<file path="src/rtl/alu_op_sequencer.sv">
// Purpose: clocked front end for a 4-bit 16-function ALU; issues one op, waits, captures result/carry/decode check.
// Latency: rsp_valid rises after edge N+SETTLE_CYCLES+1 (N = accept edge); one op in flight at a time.
// Backpressure: req_ready only in IDLE; response held stable in RESP until rsp_ready.
// Option: define ALU_SEQ_SELFCHECK_EN to build the alu_e one-hot re-encode check; otherwise rsp_sel_err = 0.
module alu_op_sequencer #(
  parameter int WIDTH         = 4,
  parameter int SETTLE_CYCLES = 1
) (
  input  logic             clk,
  input  logic             rst_n,
  input  logic             req_valid,
  output logic             req_ready,
  input  logic [3:0]       req_op,
  input  logic [WIDTH-1:0] req_a,
  input  logic [WIDTH-1:0] req_b,
  output logic [3:0]       alu_sel,
  output logic [WIDTH-1:0] alu_a,
  output logic [WIDTH-1:0] alu_b,
  input  logic [15:0]      alu_e,
  input  logic [WIDTH-1:0] alu_result,
  input  logic             alu_cout,
  output logic             rsp_valid,
  input  logic             rsp_ready,
  output logic [3:0]       rsp_op,
  output logic [WIDTH-1:0] rsp_result,
  output logic             rsp_cout,
  output logic             rsp_sel_err,
  output logic             busy
);

  // The settle counter is 4 bits; anything outside 0..15 cannot be represented.
  if (SETTLE_CYCLES < 0 || SETTLE_CYCLES > 15) begin : g_bad_settle
    $error("alu_op_sequencer: SETTLE_CYCLES=%0d outside legal range 0..15", SETTLE_CYCLES);
  end

  localparam logic [3:0] LP_SETTLE = 4'(SETTLE_CYCLES);

  typedef enum logic [1:0] {
    S_IDLE   = 2'd0,
    S_SETTLE = 2'd1,
    S_RESP   = 2'd2
  } state_t;

  state_t           r_state;
  state_t           w_state_nxt;
  logic [3:0]       r_cnt;
  logic             w_accept;
  logic             w_capture;
  logic             w_sel_err;

  logic [3:0]       r_alu_sel;
  logic [WIDTH-1:0] r_alu_a;
  logic [WIDTH-1:0] r_alu_b;
  logic [3:0]       r_rsp_op;
  logic [WIDTH-1:0] r_rsp_result;
  logic             r_rsp_cout;
  logic             r_rsp_sel_err;

  // State register; reset aborts any op in flight and drops a pending response.
  always_ff @(posedge clk or negedge rst_n) begin
    if (!rst_n) begin
      r_state <= S_IDLE;
    end else begin
      r_state <= w_state_nxt;
    end
  end

  // Next-state and strobes: accept only in IDLE, capture when the settle count is exhausted.
  always_comb begin
    w_state_nxt = r_state;
    w_accept    = 1'b0;
    w_capture   = 1'b0;
    case (r_state)
      S_IDLE: begin
        if (req_valid) begin
          w_accept    = 1'b1;
          w_state_nxt = S_SETTLE;
        end
      end
      S_SETTLE: begin
        if (r_cnt == 4'd0) begin
          w_capture   = 1'b1;
          w_state_nxt = S_RESP;
        end
      end
      S_RESP: begin
        // Return to IDLE only; the next request is taken a cycle later.
        if (rsp_ready) begin
          w_state_nxt = S_IDLE;
        end
      end
      default: begin
        w_state_nxt = S_IDLE;
      end
    endcase
  end

  // Settle counter: loaded on accept, counts down while the ALU inputs are held.
  always_ff @(posedge clk or negedge rst_n) begin
    if (!rst_n) begin
      r_cnt <= 4'd0;
    end else if (w_accept) begin
      r_cnt <= LP_SETTLE;
    end else if (r_state == S_SETTLE && r_cnt != 4'd0) begin
      r_cnt <= r_cnt - 4'd1;
    end
  end

  // Issue registers: ALU drive and op tag hold until the next accept.
  always_ff @(posedge clk or negedge rst_n) begin
    if (!rst_n) begin
      r_alu_sel <= 4'd0;
      r_alu_a   <= '0;
      r_alu_b   <= '0;
      r_rsp_op  <= 4'd0;
    end else if (w_accept) begin
      r_alu_sel <= req_op;
      r_alu_a   <= req_a;
      r_alu_b   <= req_b;
      r_rsp_op  <= req_op;
    end
  end

  // Response registers: sampled once at capture; not cleared on return to IDLE.
  always_ff @(posedge clk or negedge rst_n) begin
    if (!rst_n) begin
      r_rsp_result  <= '0;
      r_rsp_cout    <= 1'b0;
      r_rsp_sel_err <= 1'b0;
    end else if (w_capture) begin
      r_rsp_result  <= alu_result;
      r_rsp_cout    <= alu_cout;
      r_rsp_sel_err <= w_sel_err;
    end
  end

`ifdef ALU_SEQ_SELFCHECK_EN
  logic [3:0] w_enc;
  logic       w_onehot;

  // 16-to-4 priority encoder over the ALU decode; the highest set bit wins.
  always_comb begin
    w_enc = 4'd0;
    for (int k = 0; k < 16; k++) begin
      if (alu_e[k]) begin
        w_enc = 4'(k);
      end
    end
  end

  // Exactly one bit set: non-zero and clearing the lowest set bit leaves nothing.
  assign w_onehot  = (alu_e != 16'd0) && ((alu_e & (alu_e - 16'd1)) == 16'd0);
  assign w_sel_err = !w_onehot || (w_enc != r_rsp_op);
`else
  logic w_unused_alu_e;
  assign w_unused_alu_e = ^alu_e;
  assign w_sel_err      = 1'b0;
`endif

  assign req_ready   = (r_state == S_IDLE);
  assign busy        = (r_state != S_IDLE);
  assign rsp_valid   = (r_state == S_RESP);
  assign alu_sel     = r_alu_sel;
  assign alu_a       = r_alu_a;
  assign alu_b       = r_alu_b;
  assign rsp_op      = r_rsp_op;
  assign rsp_result  = r_rsp_result;
  assign rsp_cout    = r_rsp_cout;
  assign rsp_sel_err = r_rsp_sel_err;

endmodule

</file>
<file path="config.mk">
export PLATFORM = ihp-sg13g2
export DESIGN_NAME = alu_op_sequencer
export DESIGN_NICKNAME = d
export VERILOG_FILES = /design/src/rtl/alu_op_sequencer.sv
export SDC_FILE = /design/constraint.sdc
export NUM_CORES = 1
export LEC_CHECK = 0
export BUFFER_PORTS_ARGS = -buffer_cell sg13g2_buf_2
export CAP_MARGIN = 20
export CORE_AREA = 30 30 93 96
export DETAILED_ROUTE_END_ITERATION = 12
export DIE_AREA = 0 0 123 126
export PLACE_DENSITY = 0.92
export RECOVER_POWER = 100
export SLEW_MARGIN = 0
export SYNTH_ARGS = -nofsm -noshare
export SYNTH_HDL_FRONTEND = slang
export SYNTH_SLANG_ARGS = --single-unit
</file>
<file path="constraint.sdc">
create_clock -name clk -period 2.2 [get_ports clk]
set_input_delay 0.22 -clock clk [delete_from_list [all_inputs] [get_ports clk]]
set_output_delay 0.22 -clock clk [all_outputs]
set_load 0.05 [all_outputs]
</file>
==> metrics, run 1 <==
CTS tree=done; clk slew on worst S/H paths=0.06 ns; # IOs=62; Max IR drop VDD=4.83 mV; Fill cells=239; gp weighted congestion=0.538; die footprint=15500 um2; drt first pass iters=4; first-pass GRT wire length=5.87 mm; hold buffer count at cts=0; Synth Flop Type=dfrbpq_1; FF-to-FF End=rsp_result[3]; max_slew headroom=86.3%; area added between synthesis and finish=20.0%; syn avg cell area=23.5 um2; max cap viols=0; tap cells=0; cell total after placement=116; vias in the first global route=739; antenna violations before repair=0; sequential area share after synthesis=63.8%; chip height=126 um; Die Wd=123 um; non-filler instance count after layout=122; Metal3 wire length=1.49 mm; r2r startpoint=r_cnt[0]; wire length per cell=33.8 um; overall routing resource usage=3.62%; final setup fails=0; syn nets=112; Worst setup SP type=flop; pins over their slew limit=0; clk buf depth=2; setup TNS=0 ns; Vias/cell=5.78; hpwl dp=3.54 mm; Clock Skew=0.00434 ns; IO Port Bufs=44; WS Path Type=reg2reg; instance count of the mapped netlist=75; Yosys reg bits=23; Initial Util=44.0%; worst hold path depth=2; final worst-path setup slack=0.989 ns; row count=17; status=complete, no violations; layout cell share with drive strength beyond 1=21.3%; Reg2Reg Setup Slack=0.99 ns; setup bufs post-CTS=0; nets=160; sequential cell area=1130 um2; Cell Area, Synth=1770 um2; LEAKAGE=127 nW; insertion delay of the later-clocked pin in the worst-skew pair=0.19 ns; total CTS buffers=5; H-tree depth=2; hold_sp=rsp_ready; Setup crit end kind=flop; WHS Endpoint=r_state[1]; core box area=4010 um2; hold crit path type=in2reg; Metal2 wire length=2.53 mm; arrival time worst endpoint=1.29 ns; drt total wl=4.12 mm; Fmax achieved=0.826 GHz; Starting DRT DRC Count=54; CTS sink count=23; # DRC=0; Worst R2R Path Depth=3; yosys warns=1; # diodes=0; Period minus WS final=1.21 ns; antenna viol nets, final=0; post-synthesis cell type count=21; period utilization=55.1%; crit-path max FO=6; PostCTS Resize Cnt=0; largest net degree at the start of global routing=9; wire length on Metal4=97 um; max-fanout violation count=0; multi-input logic area=524 um2; Tot Pwr=0.00177 W; worst endpoint required time=2.28 ns; pre-CTS setup slack=1.10 ns; measured slew at the worst slew-check pin=0.343 ns; final hold vios=0; global route overflow=0; Root Driver=buf_2; RSZ-0062 raised after global routing=false; via count=705; final core utilization=52.9%; pwr dens=834 nW/um2
metal layers:
metal   global-route usage [%]  up-vias  share of wire (%)
Metal4                       0        0                2.4
Metal5                       0        -                  0
Metal2                    10.8      331                 61
Metal1                       -      364                  -
Metal3                    4.52       10                 36
through the flow:
step	hold WS [ns]	instance area, um2
after CTS	0.149	2180
after global routing	0.131	2120
after detailed placement	0.309	2130
after global placement	0.302	2130
final	0.159	2120
after floorplan	0.286	1770
cell usage after synthesis, types with 2 or more instances:
library cell   n  area share, %
dfrbpq_1      23             64
mux2_1        17             17
nor3_1         2            1.0
o21ai_1        4            2.1
buf_1          5            2.1
a21oi_1        3            1.5
nand2b_1       2            1.0
buf_4          2            1.6
inv_1          5            1.5
critical path, stage by stage (launching register included):
cell      delay [ns]
dfrbpq_1        0.23
nor4_1          0.28
nand3_1         0.37
mux2_1          0.21
kinds of logic (layout without fill, tap and decap cells):
kind of cell           Yosys count  after routing  synth area share, %
buffers and inverters           12             59                 5.24
AND/OR/NAND/NOR                 13             13                 8.12
other                            1              1                0.411
flip-flops                      23             23                 63.8
multiplexers                    17             17                 17.5
AO/OA/AOI/OAI                    9              9                 4.93
layout by cell type (no fill, tap or decap):
| cell type | n |
|---|---|
| buf_1 | 29 |
| buf_2 | 24 |
| dfrbpq_1 | 23 |
| mux2_1 | 17 |
| inv_1 | 6 |
| o21ai_1 | 4 |
| a21oi_1 | 3 |
| nand2b_1 | 2 |
| nor2_1 | 2 |
| nor3_1 | 2 |
| or2_2 | 1 |
| or4_1 | 1 |
| and2_1 | 1 |
| or4_2 | 1 |
| a21o_1 | 1 |
| a22oi_1 | 1 |
| nand2_1 | 1 |
| nor4_1 | 1 |
| nand3_1 | 1 |
| tielo | 1 |
sequential cells by signal, indices dropped and copies added (netlist names):
name and flops:
rsp_op 4, r_cnt 4, alu_a 4, r_state 2, rsp_result 4, rsp_cout 1, alu_b 4
cell type report:
type	count	share of cell area, %
Inverter	5	1.28
Clock inverter	1	0.257
Sequential cell	23	53.2
Tie cell	1	0.342
Multi-Input combinational cell	39	24.7
Timing Repair Buffer	48	18.1
Clock buffer	5	2.14
report_power, final:
part	total [W]	switching, W	internal (W)
clock network	0.000128	0.0000813	0.0000468
registers	0.000887	0.0000750	0.000812
logic	0.000752	0.000531	0.000221
worst max path at each step:
stage,startpoint,endpoint
after global routing,r_cnt[0],rsp_result[1]
after CTS,r_cnt[0],rsp_result[3]
after detailed placement,r_cnt[0],rsp_result[1]
after global placement,r_cnt[0],rsp_cout
after floorplan,r_state[0],rsp_op[0]
final,r_cnt[0],rsp_result[3]
Power figures use the tool's default switching activity.
==> run 2: changes to the inputs <==
- ABC_AREA: unset -> 1
- CORE_AREA: 30 30 93 96 -> unset
- CORE_MARGIN: unset -> 30
- CORE_UTILIZATION: unset -> 40
- DIE_AREA: 0 0 123 126 -> unset
- PLACE_DENSITY: 0.92 -> 0.86
- clock period: 2.2 -> 1.1 ns (I/O delays scaled with it)
==> run 2 against run 1 <==
Fmax rose by 28%. First-iteration DRC count fell by 54%. Final cell count rose by 14%. Sequential power rose by 110%. Via count fell by 2.3%. Sequential share of layout area fell by 1.8 points. Worst hold slack got worse by 0.085 ns. Setup slack got worse by 0.83 ns. Synthesized cell count rose by 19%. Global-route usage fell by 0.19 points. Clock-buffer cell count did not move. Critical endpoint unchanged.
==> metrics, run 2 <==
status=complete, no violations (unchanged); row count=17 (unchanged); vias in the first global route=747 (was 739); post-route cell area=2190 um2 (was 2120 um2); tap cells=0 (unchanged); Fill cells=263 (was 239); setup bufs post-CTS=0 (unchanged); nets=177 (was 160); yosys warns=1 (unchanged); area added between synthesis and finish=21.5% (was 20.0%); instance count of the mapped netlist=89 (was 75); total CTS buffers=5 (unchanged); antenna violations before repair=0 (unchanged); # diodes=0 (unchanged); Max IR drop VDD=10.9 mV (was 4.83 mV); crit-path max FO=8 (was 6); RSZ-0062 raised after global routing=false (unchanged); final hold vios=0 (unchanged); syn nets=126 (was 112); measured slew at the worst slew-check pin=0.241 ns (was 0.343 ns); commonest non-fill, non-tap cells in the layout=buf_1 (31), buf_2 (24), dfrbpq_1 (23) (was buf_1 (29), buf_2 (24), dfrbpq_1 (23)); most frequent cells after synthesis=dfrbpq_1 (23), nand2_1 (12), inv_1 (11) (was dfrbpq_1 (23), mux2_1 (17), buf_1 (5), inv_1 (5), o21ai_1 (4)); WS Path Type=reg2reg (unchanged); core box area=4290 um2 (was 4010 um2); final hold slack=0.0736 ns (was 0.159 ns); Tot Pwr=0.00372 W (was 0.00177 W); layout cell share with drive strength beyond 1=26.6% (was 21.3%); IO Port Bufs=44 (unchanged); insertion delay of the later-clocked pin in the worst-skew pair=0.20 ns (was 0.19 ns); Synth Flop Type=dfrbpq_1 (unchanged); worst endpoint required time=1.17 ns (was 2.28 ns); overall routing resource usage=3.43% (was 3.62%); biggest area consumer among synthesized cells=dfrbpq_1 (unchanged); drt first pass iters=4 (unchanged); Area after DPL=2200 um2 (was 2130 um2); # IOs=62 (unchanged); clk slew on worst S/H paths=0.06 ns (about the same); largest net degree at the start of global routing=9 (unchanged); Die Wd=127 um (was 123 um); die footprint=16200 um2 (was 15500 um2); Initial Util=42.1% (was 44.0%); Period minus WS final=0.945 ns (was 1.21 ns); Root Driver=buf_2 (unchanged); Vias/cell=4.96 (was 5.78); Worst setup SP type=flop (unchanged); via count=689 (was 705); clk buf depth=2 (unchanged); CTS tree=done (unchanged); hold crit path type=in2reg (unchanged); drt total wl=3.89 mm (was 4.12 mm); antenna viol nets, final=0 (unchanged); first-pass GRT wire length=5.59 mm (was 5.87 mm); Setup crit end kind=flop (unchanged); pins over their slew limit=0 (unchanged); max cap viols=0 (unchanged); setup TNS=0 ns (unchanged); hpwl dp=3.38 mm (was 3.54 mm); max-fanout violation count=0 (unchanged); max_slew headroom=90.4% (was 86.3%); wire length per cell=28.0 um (was 33.8 um); syn avg cell area=20.3 um2 (was 23.5 um2); global route overflow=0 (unchanged); Clock Skew=0.00306 ns (was 0.00434 ns); Reg2Reg Setup Slack=0.15 ns (was 0.99 ns); CTS sink count=23 (unchanged); Starting DRT DRC Count=25 (was 54); period utilization=85.9% (was 55.1%); Yosys reg bits=23 (unchanged); pwr dens=1700 nW/um2 (was 834 nW/um2); LEAKAGE=138 nW (was 127 nW); gp weighted congestion=0.506 (was 0.538); final core utilization=51.2% (was 52.9%); sequential area share after synthesis=62.4% (was 63.8%); hold buffer count at cts=0 (unchanged); Fmax achieved=1.06 GHz (was 0.826 GHz); final setup fails=0 (unchanged); top post-synthesis cells by area=dfrbpq_1 (62%), mux2_2 (7.7%), mux2_1 (5.0%), nand2_1 (4.8%), inv_1 (3.3%) (was dfrbpq_1 (64%), mux2_1 (17%), buf_1 (2.1%), o21ai_1 (2.1%), buf_4 (1.6%)); most common cell after layout, fill and taps aside=buf_1 (unchanged); chip height=127 um (was 126 um); PostCTS Resize Cnt=0 (unchanged); post-synthesis cell type count=18 (was 21); H-tree depth=2 (unchanged); # DRC=0 (unchanged); area fraction of the dominant cell type after synthesis=62.4% (was 63.8%); Cell Area, Synth=1810 um2 (was 1770 um2); arrival time worst endpoint=1.01 ns (was 1.29 ns); most common cell in the synthesized netlist=dfrbpq_1 (unchanged)
-- run 2: cell types whose count changed after synthesis, moves of 3 or more --
cell	delta
mux2_2	+7
nor2_2	+3
mux2_1	-12
inv_1	+6
nor2_1	+3
nand2_1	+11
-- run 2: report_power, final --
group          total, W  switching, W  internal (W)
Clock          0.000258      0.000165     0.0000936
Combinational   0.00164       0.00116      0.000482
Sequential      0.00182      0.000146       0.00167
Total           0.00372       0.00147       0.00225
-- run 2: area by class of cell --
cell class / count / area, um2 / area share (%)
clock buffer: 5 / 45.4 / 2.07
timing repair buffer: 50 / 397 / 18.1
sequential: 23 / 1130 / 51.4
tie: 1 / 7.26 / 0.331
multi-input combinational: 48 / 552 / 25.1
inverter: 11 / 59.9 / 2.73
clock inverter: 1 / 5.44 / 0.248
-- run 2: path summary, 6_finish.rpt --
check | cells after the start | end | from
setup / recovery | 6 | rsp_result[3] | r_cnt[0]
hold / removal | 3 | rsp_result[0] | alu_result[0]
setup reg to reg | 6 | rsp_result[3] | r_cnt[0]
hold reg to reg | 1 | r_cnt[3] | r_cnt[3]
max in group asynchronous | 2 | alu_b[0] | rst_n
min in group asynchronous | 1 | alu_b[3] | rst_n
-- run 2: metrics by stage --
stage / std cells / setup slack (ns)
after global routing: 139 / 0.0515
after global placement: 133 / 0.218
after floorplan: 89 / 0.0975
after detailed placement: 133 / 0.178
final: 139 / 0.155
after CTS: 139 / 0.142
-- run 2: per-layer routing --
metal	global-route usage [%]	wire (um)	vias to the layer above
Metal1	-	-	397
Metal2	8.46	2190	290
Metal3	5.59	1700	2
Metal4	0	3	0
Metal5	0	0	-
-- run 2: logic make-up (layout without fill, tap and decap cells) --
group	Yosys count	in the layout	synth area share [%]
muxes	12	12	12.8
xor gates and xnor gates	1	1	0.804
buffers and inverters	17	67	6.63
AOI/OAI and AO/OA	7	7	3.52
DFF	23	23	62.4
and+or+nand+nor	28	28	13.5
other	1	1	0.402
-- run 2: critical path, stage by stage, from the launching register on --
cell and delay [ns]:
dfrbpq_1 0.22, nor2_2 0.11, nand2_2 0.10, nor2_2 0.09, buf_1 0.16, nand2_1 0.08
o21ai_1 0.05
==> run 3: changes to the inputs <==
- CORE_MARGIN: 30 -> 17
- CORE_UTILIZATION: 40 -> 45
- PLACE_DENSITY: 0.86 -> 0.91
- clock period: 1.1 -> 1 ns (I/O delays scaled with it)
==> run 3 against run 2 <==
Die area fell by 41%. Final cell count rose by 1.4%. Via count rose by 8.4%. Power rose by 11%. Sequential power rose by 9.9%. Fmax rose by 2.2%. Clock-buffer cell count did not move. Clock power rose by 11%. Clock skew rose by 0.0013 ns. Core utilization rose by 6.9 points. Non-clock buffer count rose by 2. Worst hold slack got worse by 0.011 ns. Critical path type unchanged. Critical endpoint is now alu_b[0]. Largest power group unchanged.
==> metrics, run 3 (synthesis gave the netlist of run 2 again) <==
layout cell share with drive strength beyond 1=27.0% (was 26.6%); max_slew headroom=90.8% (was 90.4%); Die Wd=97.3 um (was 127 um); clk buf depth=2 (unchanged); PostCTS Resize Cnt=0 (unchanged); tap cells=0 (unchanged); measured slew at the worst slew-check pin=0.232 ns (was 0.241 ns); WS Path Type=reg2reg (unchanged); via count=747 (was 689); max cap viols=0 (unchanged); antenna violations before repair=0 (unchanged); # IOs=62 (unchanged); crit-path max cell delay=0.22 ns (about the same); final setup fails=0 (unchanged); pwr dens=1860 nW/um2 (was 1700 nW/um2); final hold vios=0 (unchanged); CTS tree=done (unchanged); crit-path max FO=8 (unchanged); hpwl dp=2.86 mm (was 3.38 mm); setup TNS=0 ns (unchanged); row count=16 (was 17); drt first pass iters=4 (unchanged); die footprint=9480 um2 (was 16200 um2); hold_sp=alu_cout (was alu_result[0]); period utilization=92.5% (was 85.9%); RSZ-0062 raised after global routing=false (unchanged); slowest cell on the critical path=dfrbpq_1 (unchanged); hold buffer count at cts=0 (unchanged); status=complete, no violations (unchanged); H-tree depth=2 (unchanged); worst endpoint required time=1.08 ns (was 1.17 ns); drt total wl=3.41 mm (was 3.89 mm); hold crit path type=in2reg (unchanged); Starting DRT DRC Count=48 (was 25); chip height=97.3 um (was 127 um); pins over their slew limit=0 (unchanged); worst setup path start=r_state[1] (was r_cnt[0]); Clock Skew=0.00436 ns (was 0.00306 ns); # diodes=0 (unchanged); Area after DPL=2210 um2 (was 2200 um2); clk slew on worst S/H paths=0.07 ns (was 0.06 ns); Period minus WS final=0.925 ns (was 0.945 ns); CTS sink count=23 (unchanged); post-route cell area=2210 um2 (was 2190 um2); largest net degree at the start of global routing=9 (unchanged); Initial Util=47.5% (was 42.1%); Vias/cell=5.30 (was 4.96); area added between synthesis and finish=22.4% (was 21.5%); commonest non-fill, non-tap cells in the layout=buf_1 (32), buf_2 (25), dfrbpq_1 (23) (was buf_1 (31), buf_2 (24), dfrbpq_1 (23)); LEAKAGE=112 nW (was 138 nW); Root Driver=buf_2 (unchanged); # DRC=0 (unchanged); r2r startpoint=r_state[1] (was r_cnt[0]); Fmax achieved=1.08 GHz (was 1.06 GHz); Worst R2R Path Depth=4 (was 6); global route overflow=0 (unchanged); CP top delay family=simple AND/OR/NAND/NOR gates (unchanged); core box area=3800 um2 (was 4290 um2); wire length per cell=24.2 um (was 28.0 um); CP Buf/Inv Count=1 (unchanged); antenna viol nets, final=0 (unchanged); final hold slack=0.0622 ns (was 0.0736 ns); total CTS buffers=5 (unchanged); gp weighted congestion=0.454 (was 0.506); cell count along the critical path=4 (was 6); insertion delay of the later-clocked pin in the worst-skew pair=0.19 ns (was 0.20 ns); Max IR drop VDD=15.8 mV (was 10.9 mV); vias in the first global route=813 (was 747); IO Port Bufs=44 (unchanged); overall routing resource usage=5.43% (was 3.43%); max-fanout violation count=0 (unchanged); worst hold path depth=3 (unchanged); most common cell after layout, fill and taps aside=buf_1 (unchanged); Worst setup SP type=flop (unchanged); Setup crit end kind=flop (unchanged); arrival time worst endpoint=1.00 ns (was 1.01 ns); setup bufs post-CTS=0 (unchanged); nets=179 (was 177); first-pass GRT wire length=5.43 mm (was 5.59 mm); cells along the critical path=nor2_2 > nand2_2 > buf_2 > mux2_2 (was nor2_2 > nand2_2 > nor2_2 > buf_1 > nand2_1 > o21ai_1)
run 3: cell types whose count changed in the layout (fill, tap and decap cells not counted):
cell   previous run  this run
buf_1            31        32
buf_2            24        25
run 3: worst paths after layout:
kind / to / slack (ns)
min in group asynchronous: rsp_result[1] / 0.20
worst min-delay path: rsp_cout / 0.06
worst min register to register: r_cnt[3] / 0.30
worst max-delay path: alu_b[0] / 0.08
max in group asynchronous: alu_b[1] / 0.50
worst max register to register: alu_b[0] / 0.08
run 3: stage by stage:
stage               setup WS, ns  total power (W)  util [%]  instances
floorplan                0.00615          0.00345         -         89
global placement           0.186          0.00391      58.1        135
detailed placement         0.106          0.00399      58.1        135
CTS                       0.0873          0.00426      59.4        141
global route              0.0107          0.00432      58.1        141
finish                    0.0754          0.00412      58.1        141
run 3: final cells by class:
cell class	instances	area, um2
Multi-Input combinational cell	48	552
Sequential cell	23	1130
Clock buffer	5	45.4
Tie cell	1	7.26
Fill cell	210	1590
Clock inverter	1	5.44
Timing Repair Buffer	52	414
Inverter	11	59.9
run 3: tightest hold or removal path, cell delays in order:
cell     delay [ns]
buf_2          0.06
nand2_1        0.04
o21ai_1        0.04
run 3: layer usage:
layer / routed length (um) / GRT usage (%)
Metal5: 0 / 0
Metal4: 17 / 0
Metal3: 1360 / 7.85
Metal2: 2030 / 14.8
run 3: where the power goes:
group          internal, W  switching [W]
sequential         0.00184       0.000158
combinational     0.000539        0.00129
clock             0.000103       0.000183
